--- src/rtl/lifo_stack_pkg.sv ---
// Shared definitions for the LIFO stack: width helpers and the per-cycle action
// encoding used by the control decode.
package lifo_pkg;

    typedef enum logic [2:0] {
        ACT_NOP    = 3'd0,
        ACT_PUSH   = 3'd1,
        ACT_POP    = 3'd2,
        ACT_SWAP   = 3'd3,
        ACT_BYPASS = 3'd4
    } lifo_act_e;

    // Bits needed to hold 0..max_val inclusive.
    function automatic int cnt_width(input int max_val);
        return (max_val < 2) ? 1 : $clog2(max_val + 1);
    endfunction

    // Bits needed to address 0..depth-1.
    function automatic int addr_width(input int depth);
        return (depth < 2) ? 1 : $clog2(depth);
    endfunction

    // Rejected operations (push on full, pop on empty) decode to NOP; the error
    // flags are derived separately so the action stays a pure datapath selector.
    function automatic lifo_act_e decode_action(input logic push,
                                                input logic pop,
                                                input logic full,
                                                input logic empty);
        lifo_act_e act;
        act = ACT_NOP;
        if (push && pop) begin
            act = empty ? ACT_BYPASS : ACT_SWAP;
        end else if (push) begin
            act = full ? ACT_NOP : ACT_PUSH;
        end else if (pop) begin
            act = empty ? ACT_NOP : ACT_POP;
        end
        return act;
    endfunction

endpackage

--- src/rtl/lifo_stack_if.sv ---
// Bus bundle between a stack user (master) and the lifo_stack (slave).
interface lifo_stack_if
    import lifo_pkg::*;
#(
    parameter int DATA_W = 8,
    parameter int DEPTH  = 8
);
    localparam int CNT_W = cnt_width(DEPTH);

    logic              push;
    logic              pop;
    logic [DATA_W-1:0] data_in;
    logic              clr_err;
    logic [DATA_W-1:0] data_out;
    logic              pop_valid;
    logic [DATA_W-1:0] top;
    logic [CNT_W-1:0]  count;
    logic              full;
    logic              empty;
    logic              almost_full;
    logic              overflow;
    logic              underflow;

    modport master (
        output push, pop, data_in, clr_err,
        input  data_out, pop_valid, top, count, full, empty,
               almost_full, overflow, underflow
    );

    modport slave (
        input  push, pop, data_in, clr_err,
        output data_out, pop_valid, top, count, full, empty,
               almost_full, overflow, underflow
    );

endinterface

--- src/rtl/lifo_stack_mem.sv ---
// Stack storage: one synchronous write port and two asynchronous read ports.
// Addresses outside 0..DEPTH-1 never write and read back as zero.
module lifo_mem
    import lifo_pkg::*;
#(
    parameter int DATA_W = 8,
    parameter int DEPTH  = 8,
    parameter int IDX_W  = 4
) (
    input  logic              clk,
    input  logic              we,
    input  logic [IDX_W-1:0]  waddr,
    input  logic [DATA_W-1:0] wdata,
    input  logic [IDX_W-1:0]  raddr_a,
    output logic [DATA_W-1:0] rdata_a,
    input  logic [IDX_W-1:0]  raddr_b,
    output logic [DATA_W-1:0] rdata_b
);
    localparam int               AW  = addr_width(DEPTH);
    localparam logic [IDX_W-1:0] LIM = IDX_W'(DEPTH);

    logic [DATA_W-1:0] mem [DEPTH];

    always_ff @(posedge clk) begin
        if (we && (waddr < LIM)) begin
            mem[waddr[AW-1:0]] <= wdata;
        end
    end

    assign rdata_a = (raddr_a < LIM) ? mem[raddr_a[AW-1:0]] : '0;
    assign rdata_b = (raddr_b < LIM) ? mem[raddr_b[AW-1:0]] : '0;

endmodule

--- src/rtl/lifo_stack.sv ---
// Parametrised hardware stack with simultaneous push/pop, combinational top peek,
// occupancy flags and sticky overflow/underflow.
module lifo_stack
    import lifo_pkg::*;
#(
    parameter int DATA_W    = 8,
    parameter int DEPTH     = 8,
    parameter int AFULL_LVL = DEPTH - 1
) (
    input logic          clk,
    input logic          rst_n,
    lifo_stack_if.slave  bus
);
    localparam int               CNT_W   = cnt_width(DEPTH);
    localparam logic [CNT_W-1:0] DEPTH_C = CNT_W'(DEPTH);
    localparam logic [CNT_W-1:0] AFULL_C = CNT_W'(AFULL_LVL);
    localparam logic [CNT_W-1:0] ONE_C   = CNT_W'(1);

    logic [CNT_W-1:0]  count_q;
    logic [DATA_W-1:0] data_out_q;
    logic              pop_valid_q;
    logic              overflow_q;
    logic              underflow_q;

    logic              full;
    logic              empty;
    lifo_act_e         act;
    logic              push_rej;
    logic              pop_rej;

    logic [CNT_W-1:0]  top_idx;
    logic              mem_we;
    logic [CNT_W-1:0]  mem_waddr;
    logic [DATA_W-1:0] rd_top;
    logic [DATA_W-1:0] rd_pop;

    assign full     = (count_q == DEPTH_C);
    assign empty    = (count_q == '0);
    assign act      = decode_action(bus.push, bus.pop, full, empty);
    assign push_rej = bus.push && !bus.pop && full;
    assign pop_rej  = bus.pop && !bus.push && empty;

    // When empty this wraps to all-ones, which the memory reads back as zero.
    assign top_idx  = count_q - ONE_C;

    always_comb begin
        mem_we    = 1'b0;
        mem_waddr = count_q;
        case (act)
            ACT_PUSH: begin
                mem_we    = 1'b1;
                mem_waddr = count_q;
            end
            ACT_SWAP: begin
                mem_we    = 1'b1;
                mem_waddr = top_idx;
            end
            default: begin
                mem_we    = 1'b0;
                mem_waddr = count_q;
            end
        endcase
    end

    lifo_mem #(
        .DATA_W (DATA_W),
        .DEPTH  (DEPTH),
        .IDX_W  (CNT_W)
    ) u_mem (
        .clk     (clk),
        .we      (mem_we),
        .waddr   (mem_waddr),
        .wdata   (bus.data_in),
        .raddr_a (top_idx),
        .rdata_a (rd_top),
        .raddr_b (top_idx),
        .rdata_b (rd_pop)
    );

    always_ff @(posedge clk or negedge rst_n) begin
        if (!rst_n) begin
            count_q     <= '0;
            data_out_q  <= '0;
            pop_valid_q <= 1'b0;
        end else begin
            pop_valid_q <= 1'b0;
            case (act)
                ACT_PUSH: begin
                    count_q <= count_q + ONE_C;
                end
                ACT_POP: begin
                    count_q     <= top_idx;
                    data_out_q  <= rd_pop;
                    pop_valid_q <= 1'b1;
                end
                ACT_SWAP: begin
                    data_out_q  <= rd_pop;
                    pop_valid_q <= 1'b1;
                end
                ACT_BYPASS: begin
                    data_out_q  <= bus.data_in;
                    pop_valid_q <= 1'b1;
                end
                default: begin
                    count_q <= count_q;
                end
            endcase
        end
    end

    // A new error event in the same cycle as clr_err keeps the flag set.
    always_ff @(posedge clk or negedge rst_n) begin
        if (!rst_n) begin
            overflow_q  <= 1'b0;
            underflow_q <= 1'b0;
        end else begin
            overflow_q  <= push_rej || (overflow_q && !bus.clr_err);
            underflow_q <= pop_rej || (underflow_q && !bus.clr_err);
        end
    end

    assign bus.data_out    = data_out_q;
    assign bus.pop_valid   = pop_valid_q;
    assign bus.top         = empty ? '0 : rd_top;
    assign bus.count       = count_q;
    assign bus.full        = full;
    assign bus.empty       = empty;
    assign bus.almost_full = (count_q >= AFULL_C);
    assign bus.overflow    = overflow_q;
    assign bus.underflow   = underflow_q;

endmodule
--- src/flat_wrapper.sv ---
// flat-port wrapper written by rule: the top's interface ports become plain ports
module lifo_stack_flat import lifo_pkg::*;
#(
    parameter int DATA_W    = 8,
    parameter int DEPTH     = 8,
    parameter int AFULL_LVL = DEPTH - 1
)
  (clk, rst_n, bus_push, bus_pop, bus_data_in, bus_clr_err, bus_data_out, bus_pop_valid, bus_top, bus_count, bus_full, bus_empty, bus_almost_full, bus_overflow, bus_underflow);
  lifo_stack_if #(.DATA_W(DATA_W), .DEPTH(DEPTH)) bus_i ();
  input logic clk;
  input logic rst_n;
  input wire logic [$bits(bus_i.push)-1:0] bus_push;
  input wire logic [$bits(bus_i.pop)-1:0] bus_pop;
  input wire logic [$bits(bus_i.data_in)-1:0] bus_data_in;
  input wire logic [$bits(bus_i.clr_err)-1:0] bus_clr_err;
  output wire logic [$bits(bus_i.data_out)-1:0] bus_data_out;
  output wire logic [$bits(bus_i.pop_valid)-1:0] bus_pop_valid;
  output wire logic [$bits(bus_i.top)-1:0] bus_top;
  output wire logic [$bits(bus_i.count)-1:0] bus_count;
  output wire logic [$bits(bus_i.full)-1:0] bus_full;
  output wire logic [$bits(bus_i.empty)-1:0] bus_empty;
  output wire logic [$bits(bus_i.almost_full)-1:0] bus_almost_full;
  output wire logic [$bits(bus_i.overflow)-1:0] bus_overflow;
  output wire logic [$bits(bus_i.underflow)-1:0] bus_underflow;
  assign bus_i.push = bus_push;
  assign bus_i.pop = bus_pop;
  assign bus_i.data_in = bus_data_in;
  assign bus_i.clr_err = bus_clr_err;
  assign bus_data_out = bus_i.data_out;
  assign bus_pop_valid = bus_i.pop_valid;
  assign bus_top = bus_i.top;
  assign bus_count = bus_i.count;
  assign bus_full = bus_i.full;
  assign bus_empty = bus_i.empty;
  assign bus_almost_full = bus_i.almost_full;
  assign bus_overflow = bus_i.overflow;
  assign bus_underflow = bus_i.underflow;
  lifo_stack #(.DATA_W(DATA_W), .DEPTH(DEPTH), .AFULL_LVL(AFULL_LVL)) u_core (.clk(clk), .rst_n(rst_n), .bus(bus_i));
endmodule
--- config.mk ---
export PLATFORM = asap7
export DESIGN_NAME = lifo_stack_flat
export DESIGN_NICKNAME = d
export VERILOG_FILES = /design/src/rtl/lifo_stack_pkg.sv /design/src/rtl/lifo_stack_if.sv /design/src/rtl/lifo_stack_mem.sv /design/src/rtl/lifo_stack.sv /design/src/flat_wrapper.sv
export SDC_FILE = /design/constraint.sdc
export NUM_CORES = 1
export LEC_CHECK = 0
export BUFFER_PORTS_ARGS = -buffer_cell BUFx2_ASAP7_75t_R
export CAP_MARGIN = 20
export CORE_MARGIN = 2.5
export CORE_UTILIZATION = 50
export CORNER = TC
export DETAILED_ROUTE_END_ITERATION = 7
export PLACE_DENSITY = 0.7
export SETUP_SLACK_MARGIN = 50.0
export SLEW_MARGIN = 20
export SYNTH_ARGS = -nofsm -noshare
export SYNTH_HDL_FRONTEND = slang
export SYNTH_HIERARCHICAL = 1
export SYNTH_MINIMUM_KEEP_SIZE = 0
export SYNTH_SLANG_ARGS = --single-unit
export TNS_END_PERCENT = 100
--- constraint.sdc ---
# times in ps, capacitances in fF
create_clock -name clk -period 485 [get_ports clk]
set_input_delay 0 -clock clk [delete_from_list [all_inputs] [get_ports clk]]
set_output_delay 0 -clock clk [all_outputs]
set_load 1 [all_outputs]
======== Word level (Yosys, flattened, before mapping) ========
Memories as Yosys holds them, arrays and structs flattened.
Index checks and enable logic that the tools add are counted.
operators by class
  $add $sub $neg .......................... 2
  order comparisons ....................... 3
  eq/ne operators ......................... 5
  multiplexer cells ....................... 15
  reductions and logical operators ........ 19
operator list
  operator                                              count
  two-way mux 8 bit                                     2
  case mux 8 bit (2 select lines)                       1
  two-way mux 3 bit                                     4
  logical AND 1 bit                                     8
  less-than comparator 4 bit (second input constant)    2
  case mux 4 bit (2 select lines)                       1
  == test 3 x 2 -> 1 bit (second input constant)        2
  two-way mux 1 bit                                     5
  adder 4 x 1 -> 4 bit (second input constant)          1
  == test 4 bit (second input constant)                 1
  >= comparator 4 x 3 -> 1 bit (second input constant)  1
  zero test 4 bit                                       1
  two-way mux 4 bit                                     1
  nonzero test 2 bit                                    2
  OR reduction 2 bit                                    2
  subtractor 4 x 1 -> 4 bit (second input constant)     1
  == test 3 x 1 -> 1 bit (second input constant)        1
  == test 3 bit (second input constant)                 1
  zero test 1 bit                                       3
  OR reduction 3 bit                                    1
  logical OR 1 bit                                      2
  two-way mux 2 bit                                     1
storage, ports and cells
  register bits after elaboration ......... 15
  memory bits (writable) .................. 64
  input bits .............................. 13
  output and inout bits ................... 26
  word-level logic and storage cells ...... 50
  memories kept ........................... 1
memory list
  memory            words  width  rd ports  clocked after Yosys merged registers in  write ports  RTL line              source
  u_core.u_mem.mem  8      8      1         0                                        1            lifo_stack_mem.sv:22  logic [DATA_W-1:0] mem [DEPTH];

======== Depth between registers and ports, before layout ========
Gate-level depths: netlist of run 1.
  word-level depth ........................ 11
  mapped depth ............................ 12
  gate-level depth less buffers ........... 9

======== Modules after synthesis ========
Netlist of run 1, hierarchy kept.
modules (own cells, without submodules)
  module      instances  cells each  area an instance (um^2)  sequential area each (um^2)
  lifo_mem    1          435         54.865                   18.662
  lifo_stack  1          124         15.921                   5.686

======== Worst setup path before layout of run 1 ========
No wires, ideal clock.
  path kind ............................... flip-flop to flip-flop
  from .................................... register u_core.count_q[0] (netlist: u_core/bus.count[0])
  to ...................................... memory u_core.u_mem.mem[4][5]
  setup time .............................. 17.5 ps
  arrival time ............................ 385.3 ps
  required time ........................... 467.5 ps
  slack ................................... 82.2 ps
  stages on the path, launching flop included .. 11
  path buffers ............................ 3
  clock period less this slack ............ 402.8 ps
  cell sequence ........................... DFFASRHQNx1 -> BUFx2 -> AND2x2 -> XNOR2x2 -> OA21x2 -> INVx1 -> OR5x2 -> BUFx6f -> BUFx12f -> NAND2x1 -> OA21x2
between the ends
  elaborated cells on any way between the ends .. 18
  classes of those cells .................. add/sub: 1; order compare: 1; eq/ne: 3; mux: 10; reduce/logical: 3
RTL lines
  element                                  RTL line              source
  start, declared                          lifo_stack.sv:19      logic [CNT_W-1:0] count_q;
  start signal, assigned                   lifo_stack.sv:89      count_q <= count_q + ONE_C;
  start signal, assigned                   lifo_stack.sv:92      count_q <= top_idx;
  start signal, assigned                   lifo_stack.sv:105     count_q <= count_q;
  subtractor 4 x 1 -> 4 bit *              lifo_stack.sv:44      assign top_idx = count_q - ONE_C;
  via u_core.top_idx[2]                    lifo_stack.sv:31      logic [CNT_W-1:0] top_idx;
  two-way mux 4 bit *                      lifo_stack.sv:49      case (act)
  via u_core.mem_waddr[2]                  lifo_stack.sv:33      logic [CNT_W-1:0] mem_waddr;
  less-than comparator 4 bit               lifo_stack_mem.sv:25  if (we && (waddr < LIM)) begin
  logical AND 1 bit                        lifo_stack_mem.sv:25
  two-way mux 1 bit                        lifo_stack_mem.sv:25
  two-way mux 1 bit (not written as such)  lifo_stack_mem.sv:26  mem[waddr[AW-1:0]] <= wdata;
  end, declared                            lifo_stack_mem.sv:22
Mark *: on every way through the listed nets, which the timed path passes. The rest lies on a longest branch.

======== Final worst setup path of run 1 ========
  from .................................... register u_core.count_q[0] (netlist: u_core/bus.count[0])
  to ...................................... memory u_core.u_mem.mem[1][6]
between the ends
  word-level cells in the longest chain between the ends .. 11
  elaborated cells on any way between the ends .. 18
  classes of those cells .................. add/sub: 1; order compare: 1; eq/ne: 3; mux: 10; reduce/logical: 3
ends and longest elaborated chain
  element                                  RTL line              source
  zero test 4 bit                          lifo_stack.sv:38      assign empty = (count_q == '0);
  two-way mux 2 bit                        lifo_stack_pkg.sv:36  act = empty ? ACT_NOP : ACT_POP;
  two-way mux 3 bit                        lifo_stack_pkg.sv:35  end else if (pop) begin
  two-way mux 3 bit                        lifo_stack_pkg.sv:33  end else if (push) begin
  two-way mux 3 bit                        lifo_stack_pkg.sv:31  if (push && pop) begin
  == test 3 x 2 -> 1 bit                   lifo_stack.sv:49
  two-way mux 4 bit *                      lifo_stack.sv:49
  via u_core.mem_waddr[0]                  lifo_stack.sv:33
  less-than comparator 4 bit               lifo_stack_mem.sv:25
  logical AND 1 bit                        lifo_stack_mem.sv:25
  two-way mux 1 bit                        lifo_stack_mem.sv:25
  two-way mux 1 bit (not written as such)  lifo_stack_mem.sv:26
Marks and branches as above.

==> flow_metrics.py, run 1 <==
metrics = {
    "setup_path": {
        "r2r_slack_ps": 61,
        "cp-start-kind": "flip-flop",
        "rr_worst_depth": 8,
        "cp_max_fo": 33,
        "endpoint_kind": "flip-flop",
        "critPathMaxStageDelay_ps": 102,
        "cp_slowest_cell": "OR5x1",
        "cp.arrival_ps": 486,
        "cp_cell_sequence": "BUFx3 -> INVx1 -> AO21x1 -> OA21x2 -> INVx2 -> OR5x1 -> BUFx3 -> OA21x2",
        "r2r_end": "u_core/u_mem/mem[1][6]",
        "required_ps": 547,
        "rr_startpoint": "u_core/bus.count[0]",
        "crit_type": "reg2reg",
    },
    "layout": {
        "layout_common_cells": "100 x NAND2x1, 77 x OA21x2, 75 x BUFx2",
        "layout_commonest_cell": "NAND2x1",
        "utilization_pct": 56.55,
        "syn_to_final_growth_pct": 9.681,
        "diodes": 0,
        "drive_gt1_share_pct": 44.25,
        "final_nets": 643,
    },
    "pwr": {
        "p_leak_uw": 0.06076,
        "power.density_nw_per_um2": 20010,
        "vdd_drop_max_uv": 6236,
    },
    "timing": {
        "fin_skew_ps": 4.128,
        "setup_slack_ps": 61.34,
        "worst_pin_slew_ps": 158.2,
        "fmax_ghz": 2.360,
        "whs_ps": 5.115,
        "fin_tns_setup_ps": 0,
        "setup_viol": 0,
        "fin_crit_sh_pct": 87.35,
        "min_period_ps": 423.7,
        "rsz0062_at_grt": "false",
        "relSlewSlack_pct": 50.56,
        "slew_viol_final": 0,
        "hold_viol_final": 0,
    },
    "global_routing": {
        "busiest_layer": "M2",
        "grt_max_degree": 76,
        "grt_usage_pct": 6.865,
        "use_m4_pct": 2.151,
        "grt.overflow.total": 0,
        "use_m2_pct": 16.05,
        "grt_pass1_vias": 4686,
        "grtUsagem3_pct": 13.38,
        "grt_pass1_wl_mm": 2.496,
    },
    "clock_tree": {
        "numCtsBuffers": 9,
        "clockRootBuffer": "BUFx4",
        "cts.sinks": 79,
        "clkLatencyLatePin_ps": 66,
        "cts_setup_buffers": 0,
        "cts_max_level": 3,
        "cts_tree": "done",
        "ctsLongestPathBuffers": 2,
        "clk_pin_slew_worst_paths_ps": 26,
    },
    "drt": {
        "wl_per_cell_microns": 2.234,
        "drt-m2-wl_microns": 627,
        "route.m4.wl_microns": 188,
        "finalWirelength_mm": 1.611,
        "wl_m3_microns": 762,
        "drt_iter0_markers": 183,
        "route.detailed.drc": 0,
        "ant_nets": 0,
        "vias": 5277,
        "viasPerCell": 7.319,
        "drt-pass1-iter-count": 4,
    },
    "floorplan": {
        "io_pins": 39,
        "die_h_microns": 16.90,
        "core_sq_um": 137.3,
        "core.rowCount": 43,
        "die-area_sq_um": 285.5,
        "chipWidth_microns": 16.90,
        "start_util_pct": 51.56,
    },
    "worst_hold_path": {
        "holdPathEnd": "u_core/bus.overflow",
        "min_path_cells": 6,
        "hp-start": "bus_clr_err",
        "hold_path_class": "in2reg",
    },
    "placed_design": {
        "io_buffers": 38,
        "hpwl_mm": 1.098,
        "post-place-ws_ps": 71.26,
        "routabilityCongestion": 0.6090,
    },
    "status": {
        "status": "completed",
    },
    "synth": {
        "syn_area_sq_um": 70.79,
        "synthTopCellsByArea": "DFFHQNx1 26%, NAND2x1 12%, OA21x2 11%, DFFASRHQNx1 8.0%, AND2x2 6.7%",
        "ys_ff_latch": 79,
        "ys_warn_count": 34,
        "ys_seq_area_share_pct": 34.40,
        "avgSynthCellArea_sq_um": 0.1266,
        "netlist.area_leader.share_pct": 26.36,
        "synthDistinctLibCells": 32,
        "synth_top_area_cell": "DFFHQNx1",
        "synthCells": 559,
    },
    "job": {
        "drv_cap": 0,
    },
}
## state kept, by name (all words and copies together) (netlist names)
name                  flops
u_core/bus.data_out       8
u_core/bus.overflow       1
u_core/bus.pop_valid      1
u_core/bus.underflow      1
u_core/bus.count          4
u_core/u_mem/mem         64
## metal layers
metal  up-vias  part of all wire (%)
M1        2041                     -
M2        2878                    39
M3         323                    47
M4          35                    12
M5           0                   2.0
M6           0                     0
M7           -                     0
## worst max path at each step
| stage | cells past startpoint | start | to | slack, ps |
|---|---|---|---|---|
| 6_report | 8 | u_core/bus.count[0] | u_core/u_mem/mem[1][6] | 61 |
| 3_5_place_dp | 6 | u_core/bus.count[0] | u_core/u_mem/mem[1][7] | 71 |
| 2_1_floorplan | 10 | u_core/bus.count[0] | u_core/u_mem/mem[4][5] | 82 |
| 3_3_place_gp | 6 | u_core/bus.count[0] | u_core/u_mem/mem[3][6] | 75 |
| 4_1_cts | 8 | u_core/bus.count[0] | bus_top[0] | 52 |
| 5_1_grt | 8 | u_core/bus.count[0] | u_core/u_mem/mem[1][5] | 53 |
## kinds of logic after synthesis
| logic type | count (synthesis) | synth area share [%] |
|---|---|---|
| other cells | 1 | 0.06179 |
| compound gates | 199 | 30.71 |
| simple gates | 191 | 24.22 |
| xor+xnor | 4 | 0.9063 |
| buf+inv | 85 | 9.701 |
| flops | 79 | 34.40 |
## area by class of cell
| cell class | count | area, sq um |
|---|---|---|
| Fill cell | 733 | 59.66 |
| Multi-Input combinational cell | 394 | 39.58 |
| Sequential cell | 79 | 24.35 |
| Timing Repair Buffer | 86 | 6.474 |
| Tap cell | 86 | 2.508 |
| Inverter | 45 | 2.070 |
| Clock buffer | 13 | 1.750 |
| Tie cell | 15 | 0.6561 |
| Clock inverter | 3 | 0.2479 |
## through the flow
stage	std cells	instance area (sq um)	total power [uW]
after CTS	721	77.54	1551
after global placement	669	72.90	1398
after detailed placement	669	72.90	1406
after floorplan	573	71.40	1264
final	721	77.64	1553
after global routing	721	77.64	1614
## Yosys cell counts
master	instances
INVx1	41
BUFx6f	11
BUFx2	15
OA211x2	33
INVx3	1
OR4x1	2
AND3x1	2
TIEHIx1	1
AND2x2	54
BUFx4f	1
BUFx12f	5
OR5x2	2
OA21x2	77
DFFASRHQNx1	15
AO32x1	2
XNOR2x2	4
DFFHQNx1	64
AND3x4	1
AOI21x1	19
NAND2x1	100
NOR2x1	21
OR5x1	4
AO21x1	39
BUFx3	8
OAI21x1	1
INVx2	3
NAND2x2	1
OR2x2	1
AO22x1	2
AO221x1	26
AND5x1	1
OR3x1	2
## where the power goes
part / switching [uW] / internal [uW]
registers: 76.9 / 350
clock network: 72.0 / 71.2
logic: 481 / 502
## worst max-delay path: cells and delay by family, from the launching register on
family,cells,cell delay [ps]
flip-flops,1,81
AND/OR/NAND/NOR,1,102
AO/OA/AOI/OAI,3,77
buffers and inverters,4,152
## what timing repair did
item	4_1_cts	5_1_grt
hold buffers	36	0
setup endpoints to repair	8	24
resized for setup	1	4
hold endpoints to repair	91	0
Note: power is estimated with default switching activity, not from simulation.
==> inputs of run 2 (changes only) <==
CORE_ASPECT_RATIO = 0.6   (was not set)
==> run 2 against run 1 <==
Compared with the run above:
- wire length rose by 5.2%
- count of clock-buffer cells in the layout rose by 1
- fmax barely moved
- sequential power barely moved
- global-route usage rose by 0.073 points
- largest cell class unchanged
==> flow_metrics.py, run 2 (synthesis gave the netlist of run 1 again) <==
metrics = {
    "layout": {
        "diodes": 0,
        "largest_register_ffs": 64,
        "layout_commonest_cell": "NAND2x1",
        "drive_gt1_share_pct": 45.20,
        "syn_to_final_growth_pct": 8.692,
        "final_nets": 643,
        "n_fill_cell": 757,
        "layout_common_cells": "100 x NAND2x1, 77 x OA21x2, 75 x BUFx2",
    },
    "floorplan": {
        "io_pins": 39,
        "core.rowCount": 33,
        "chipWidth_microns": 20.36,
        "die-area_sq_um": 289.4,
        "core_sq_um": 136.2,
        "die_h_microns": 14.22,
        "start_util_pct": 51.99,
    },
    "timing": {
        "fin_tns_setup_ps": 0,
        "hold_viol_final": 0,
        "rsz0062_at_grt": "false",
        "fin_crit_sh_pct": 87.32,
        "fin_skew_ps": 3.927,
        "slew_viol_final": 0,
        "fmax_ghz": 2.361,
        "whs_ps": 9.560,
        "worst_pin_slew_ps": 128.4,
        "min_period_ps": 423.5,
        "setup_viol": 0,
        "relSlewSlack_pct": 59.88,
    },
    "drt": {
        "finalWirelength_mm": 1.694,
        "drt-pass1-iter-count": 4,
        "drt_iter0_markers": 193,
        "route.detailed.drc": 0,
        "ant_nets": 0,
        "drt-m2-wl_microns": 703,
        "top_layer": "M5",
        "wl_per_cell_microns": 2.417,
        "vias": 5388,
        "route.m4.wl_microns": 204,
        "viasPerCell": 7.686,
        "wl_m3_microns": 726,
    },
    "worst_hold_path": {
        "hold_path_class": "in2reg",
        "hp-start": "bus_clr_err",
        "holdPathEnd": "u_core/bus.overflow",
        "min_path_cells": 6,
    },
    "placed_design": {
        "hpwl_mm": 1.126,
        "routabilityCongestion": 0.5721,
        "io_buffers": 38,
    },
    "setup_path": {
        "rr_startpoint": "u_core/bus.count[1]",
        "crit_top_cell": "AND2x2",
        "cp_top_family": "simple AND/OR/NAND/NOR gates",
        "cp.arrival_ps": 424,
        "r2r_slack_ps": 62,
        "crit_buf_inv": 2,
        "cp-start-kind": "flip-flop",
        "cp_slowest_cell": "DFFASRHQNx1",
        "rr_worst_depth": 10,
        "endpoint_kind": "output port",
        "required_ps": 485,
        "crit_type": "reg2out",
        "critPathMaxStageDelay_ps": 80,
        "r2r_end": "u_core/u_mem/mem[5][6]",
        "cp_max_fo": 21,
        "cp_cell_sequence": "AND2x2 -> XNOR2x2 -> INVx2 -> NOR2x2 -> AO221x1 -> AOI21x1 -> AND2x2 -> BUFx2",
    },
    "clock_tree": {
        "clockRootBuffer": "BUFx4",
        "ctsLongestPathBuffers": 2,
        "clkLatencyLatePin_ps": 65,
        "numCtsBuffers": 9,
        "cts.sinks": 79,
        "clk_pin_slew_worst_paths_ps": 24,
        "cts_tree": "done",
        "cts_max_level": 3,
    },
    "global_routing": {
        "grt_pass1_vias": 4744,
        "grt_max_degree": 76,
        "grt_usage_pct": 6.938,
        "grt.overflow.total": 0,
        "grt_pass1_wl_mm": 2.545,
    },
    "pwr": {
        "power_uw": 1548,
        "p_leak_uw": 0.06055,
        "vdd_drop_max_uv": 6804,
        "power.density_nw_per_um2": 20120,
    },
    "status": {
        "status": "completed",
    },
    "job": {
        "drv_cap": 0,
    },
}
[run 2: cell count changes in the layout (fill, tap and decap cells not counted), sizes merged]
cell  previous run  this run
BUF             99       100
INV             48        47
[run 2: how the worst max path moves through the flow]
stage | to | slack (ps) | start | cells past startpoint
final | bus_top[0] | 61 | u_core/bus.count[1] | 8
after detailed placement | u_core/u_mem/mem[5][6] | 49 | u_core/bus.count[2] | 9
after global routing | bus_top[0] | 49 | u_core/bus.count[1] | 8
after CTS | bus_top[0] | 49 | u_core/bus.count[0] | 8
after floorplan | u_core/u_mem/mem[4][5] | 82 | u_core/bus.count[0] | 10
after global placement | u_core/u_mem/mem[5][0] | 55 | u_core/bus.count[2] | 9
[run 2: metrics by stage]
stage	worst slack, ps	std cells	utilization [%]	area, sq um
after detailed placement	49.04	643	52.77	71.85
after global placement	54.78	643	52.77	71.85
after floorplan	82.20	573	-	71.40
after global routing	48.84	701	56.51	76.94
final	61.48	701	56.51	76.94
after CTS	48.89	695	56.06	76.33
[run 2: worst min-delay path: stages]
cell and delay, ps:
BUFx2 14, BUFx2 16, BUFx2 16, INVx1 6, BUFx2 17, AO32x1 20
[run 2: area by class of cell]
type	count	area, sq um	share of cell area [%]
Inverter	45	2.056	2.672
Tap cell	66	1.925	2.501
Tie cell	15	0.6561	0.8528
Sequential cell	79	24.35	31.65
Timing Repair Buffer	86	6.634	8.622
Clock buffer	14	1.458	1.895
Multi-Input combinational cell	394	39.72	51.62
Clock inverter	2	0.1458	0.1895
[run 2: timing repair]
action                                  4_1_cts  5_1_grt
hold buffers                                 36        0
endpoints found under the setup margin       11       40
cloned                                        0        1
endpoints found under the hold margin        90        0
setup buffers                                 0        5
gates resized for setup                       8        5
[run 2: metal layers]
metal | track usage (%) | vias up
M7 | 0 | -
M6 | 0 | 0
M5 | 1.887 | 0
M4 | 2.113 | 46
M3 | 12.32 | 383
M2 | 17.47 | 2918
M1 | - | 2041
[run 2: power by group]
part	leakage [uW]	total, uW	internal, uW	switching (uW)
Combinational	0.0416	999	507	492
Sequential	0.0171	430	350	80.1
Clock	0.00184	119	52.0	67.4
Total	0.0605	1550	909	639
==> inputs of run 3 (changes only) <==
GPL_ROUTABILITY_DRIVEN = 0   (was not set)
HOLD_SLACK_MARGIN = 2.0   (was not set)
clock period = 430 ps   (was 485 ps; I/O delays follow)
==> run 3 against run 2 <==
Compared with the run above:
- largest cell class unchanged
- critical path depth grew 1
- highest routed layer unchanged
- clock skew rose by 0.63 ps
- worst hold slack worse by 2.0 ps
- count of clock-buffer cells in the layout down 2
- via count grew 0.80%
- clock power grew 8%
- sequential share of layout area fell by 0.38 points
==> flow_metrics.py, run 3 (synthesis gave the netlist of run 1 again) <==
metrics = {
    "status": {
        "status": "completed",
    },
    "timing": {
        "hold_viol_final": 0,
        "relSlewSlack_pct": 55.64,
        "whs_ps": 7.575,
        "slew_viol_final": 0,
        "fin_skew_ps": 4.555,
        "rsz0062_at_grt": "true",
        "fmax_ghz": 2.673,
        "setup_viol": 0,
        "fin_tns_setup_ps": 0,
        "min_period_ps": 374.2,
        "worst_pin_slew_ps": 142.0,
        "fin_crit_sh_pct": 87.02,
    },
    "layout": {
        "largest_register_ffs": 64,
        "layout_common_cells": "99 x NAND2x1, 77 x BUFx2, 77 x OA21x2",
        "n_fill_cell": 720,
        "final_nets": 654,
        "seqCellArea_sq_um": 24.35,
        "diodes": 0,
        "multiInputGateArea_sq_um": 39.79,
        "drive_gt1_share_pct": 45.89,
        "utilization_pct": 57.19,
        "final_cell_area_sq_um": 77.87,
        "layout_commonest_cell": "NAND2x1",
        "syn_to_final_growth_pct": 10.01,
    },
    "setup_path": {
        "cp.arrival_ps": 374,
        "cp_max_fo": 9,
        "endpoint_kind": "output port",
        "cp_slowest_cell": "DFFASRHQNx1",
        "required_ps": 430,
        "cp_cell_sequence": "BUFx3 -> AND2x4 -> XNOR2x2 -> INVx4 -> NOR2x2 -> AO221x1 -> AOI21x1 -> AND2x2 -> BUFx2",
        "cp-start-kind": "flip-flop",
        "critPathMaxStageDelay_ps": 63,
        "crit_buf_inv": 3,
        "crit_type": "reg2out",
        "r2r_slack_ps": 65,
        "cp_top_family": "buffers and inverters",
    },
    "floorplan": {
        "core.rowCount": 33,
        "start_util_pct": 51.99,
        "chipWidth_microns": 20.36,
        "core_sq_um": 136.2,
        "io_pins": 39,
        "die_h_microns": 14.22,
        "die-area_sq_um": 289.4,
    },
    "global_routing": {
        "grt_max_degree": 62,
        "grt_pass1_wl_mm": 2.559,
        "grt.overflow.total": 0,
        "grt_pass1_vias": 4646,
        "grt_usage_pct": 7.033,
    },
    "drt": {
        "route.detailed.drc": 0,
        "route.m4.wl_microns": 233,
        "drt-pass1-iter-count": 4,
        "vias": 5431,
        "drt-m2-wl_microns": 726,
        "drt_iter0_markers": 201,
        "viasPerCell": 7.639,
        "finalWirelength_mm": 1.688,
        "wl_per_cell_microns": 2.374,
        "wl_m3_microns": 684,
        "ant_nets": 0,
    },
    "placed_design": {
        "hpwl_mm": 1.145,
        "io_buffers": 38,
        "placed_area_sq_um": 72.90,
    },
    "pwr": {
        "power_uw": 1766,
        "p_leak_uw": 0.06205,
        "power.density_nw_per_um2": 22680,
        "vdd_drop_max_uv": 6612,
    },
    "clock_tree": {
        "ctsLongestPathBuffers": 2,
        "numCtsBuffers": 9,
        "clockRootBuffer": "BUFx4",
        "cts_tree": "done",
        "cts_max_level": 3,
        "clk_pin_slew_worst_paths_ps": 25,
        "cts.sinks": 79,
        "clkLatencyLatePin_ps": 66,
    },
    "job": {
        "drv_cap": 0,
    },
    "worst_hold_path": {
        "hold_path_class": "in2reg",
    },
}
## run 3: cell count changes in the layout (fill, tap and decap cells not counted), moves of 2 or more
cell	change
BUFx2	+2
BUFx3	+7
BUFx4f	-2
BUFx6f	+3
OR5x1	+3
OR5x2	-3
## run 3: area by class of cell
type / instances / share of cell area [%]
timing repair buffer: 97 / 9.773
sequential: 79 / 31.27
clock inverter: 3 / 0.2808
tie: 15 / 0.8425
inverter: 45 / 2.696
clock buffer: 12 / 1.573
multi-input combinational: 394 / 51.10
tap: 66 / 2.471
## run 3: where the power goes
group	internal, uW	total, uW	switching, uW
logic	592	1160	566
clock network	51.3	128	77.2
registers	395	479	84.3
## run 3: worst min-delay path, stage by stage
cell	delay (ps)
BUFx2	15
BUFx2	17
BUFx2	18
AO221x1	23
OA21x2	16
## run 3: per-layer routing
metal	global-route usage [%]	up-vias	share of wire (%)
M7	0	-	0
M6	0	0	0
M5	1.206	0	2.5
M4	2.867	50	14
M3	11.71	369	41
M2	18.53	2950	43
M1	-	2062	-
## run 3: path summary, 6_finish.rpt
kind	from	end	cells past startpoint
setup / recovery	u_core/bus.count[1]	bus_top[2]	9
hold / removal	bus_data_in[1]	u_core/bus.data_out[1]	5
min in group asynchronous	rst_n	u_core/bus.pop_valid	6
hold reg to reg	u_core/u_mem/mem[2][1]	u_core/u_mem/mem[2][1]	2
max in group asynchronous	rst_n	u_core/bus.count[0]	6
setup reg to reg	u_core/bus.count[0]	u_core/u_mem/mem[0][0]	10
## run 3: repair_timing
action	in CTS	in global routing
gates resized for setup	14	3
setup buffers	1	3
endpoints found under the hold margin	90	0
pin swaps	0	4
endpoints found under the setup margin	32	13
hold buffers	38	0
## run 3: metrics by stage
| stage | std cells | setup slack (ps) |
|---|---|---|
| after floorplan | 573 | 45.91 |
| after global placement | 654 | 49.13 |
| after detailed placement | 654 | 44.03 |
| after CTS | 708 | 51.14 |
| after global routing | 711 | 46.83 |
| final | 711 | 55.82 |
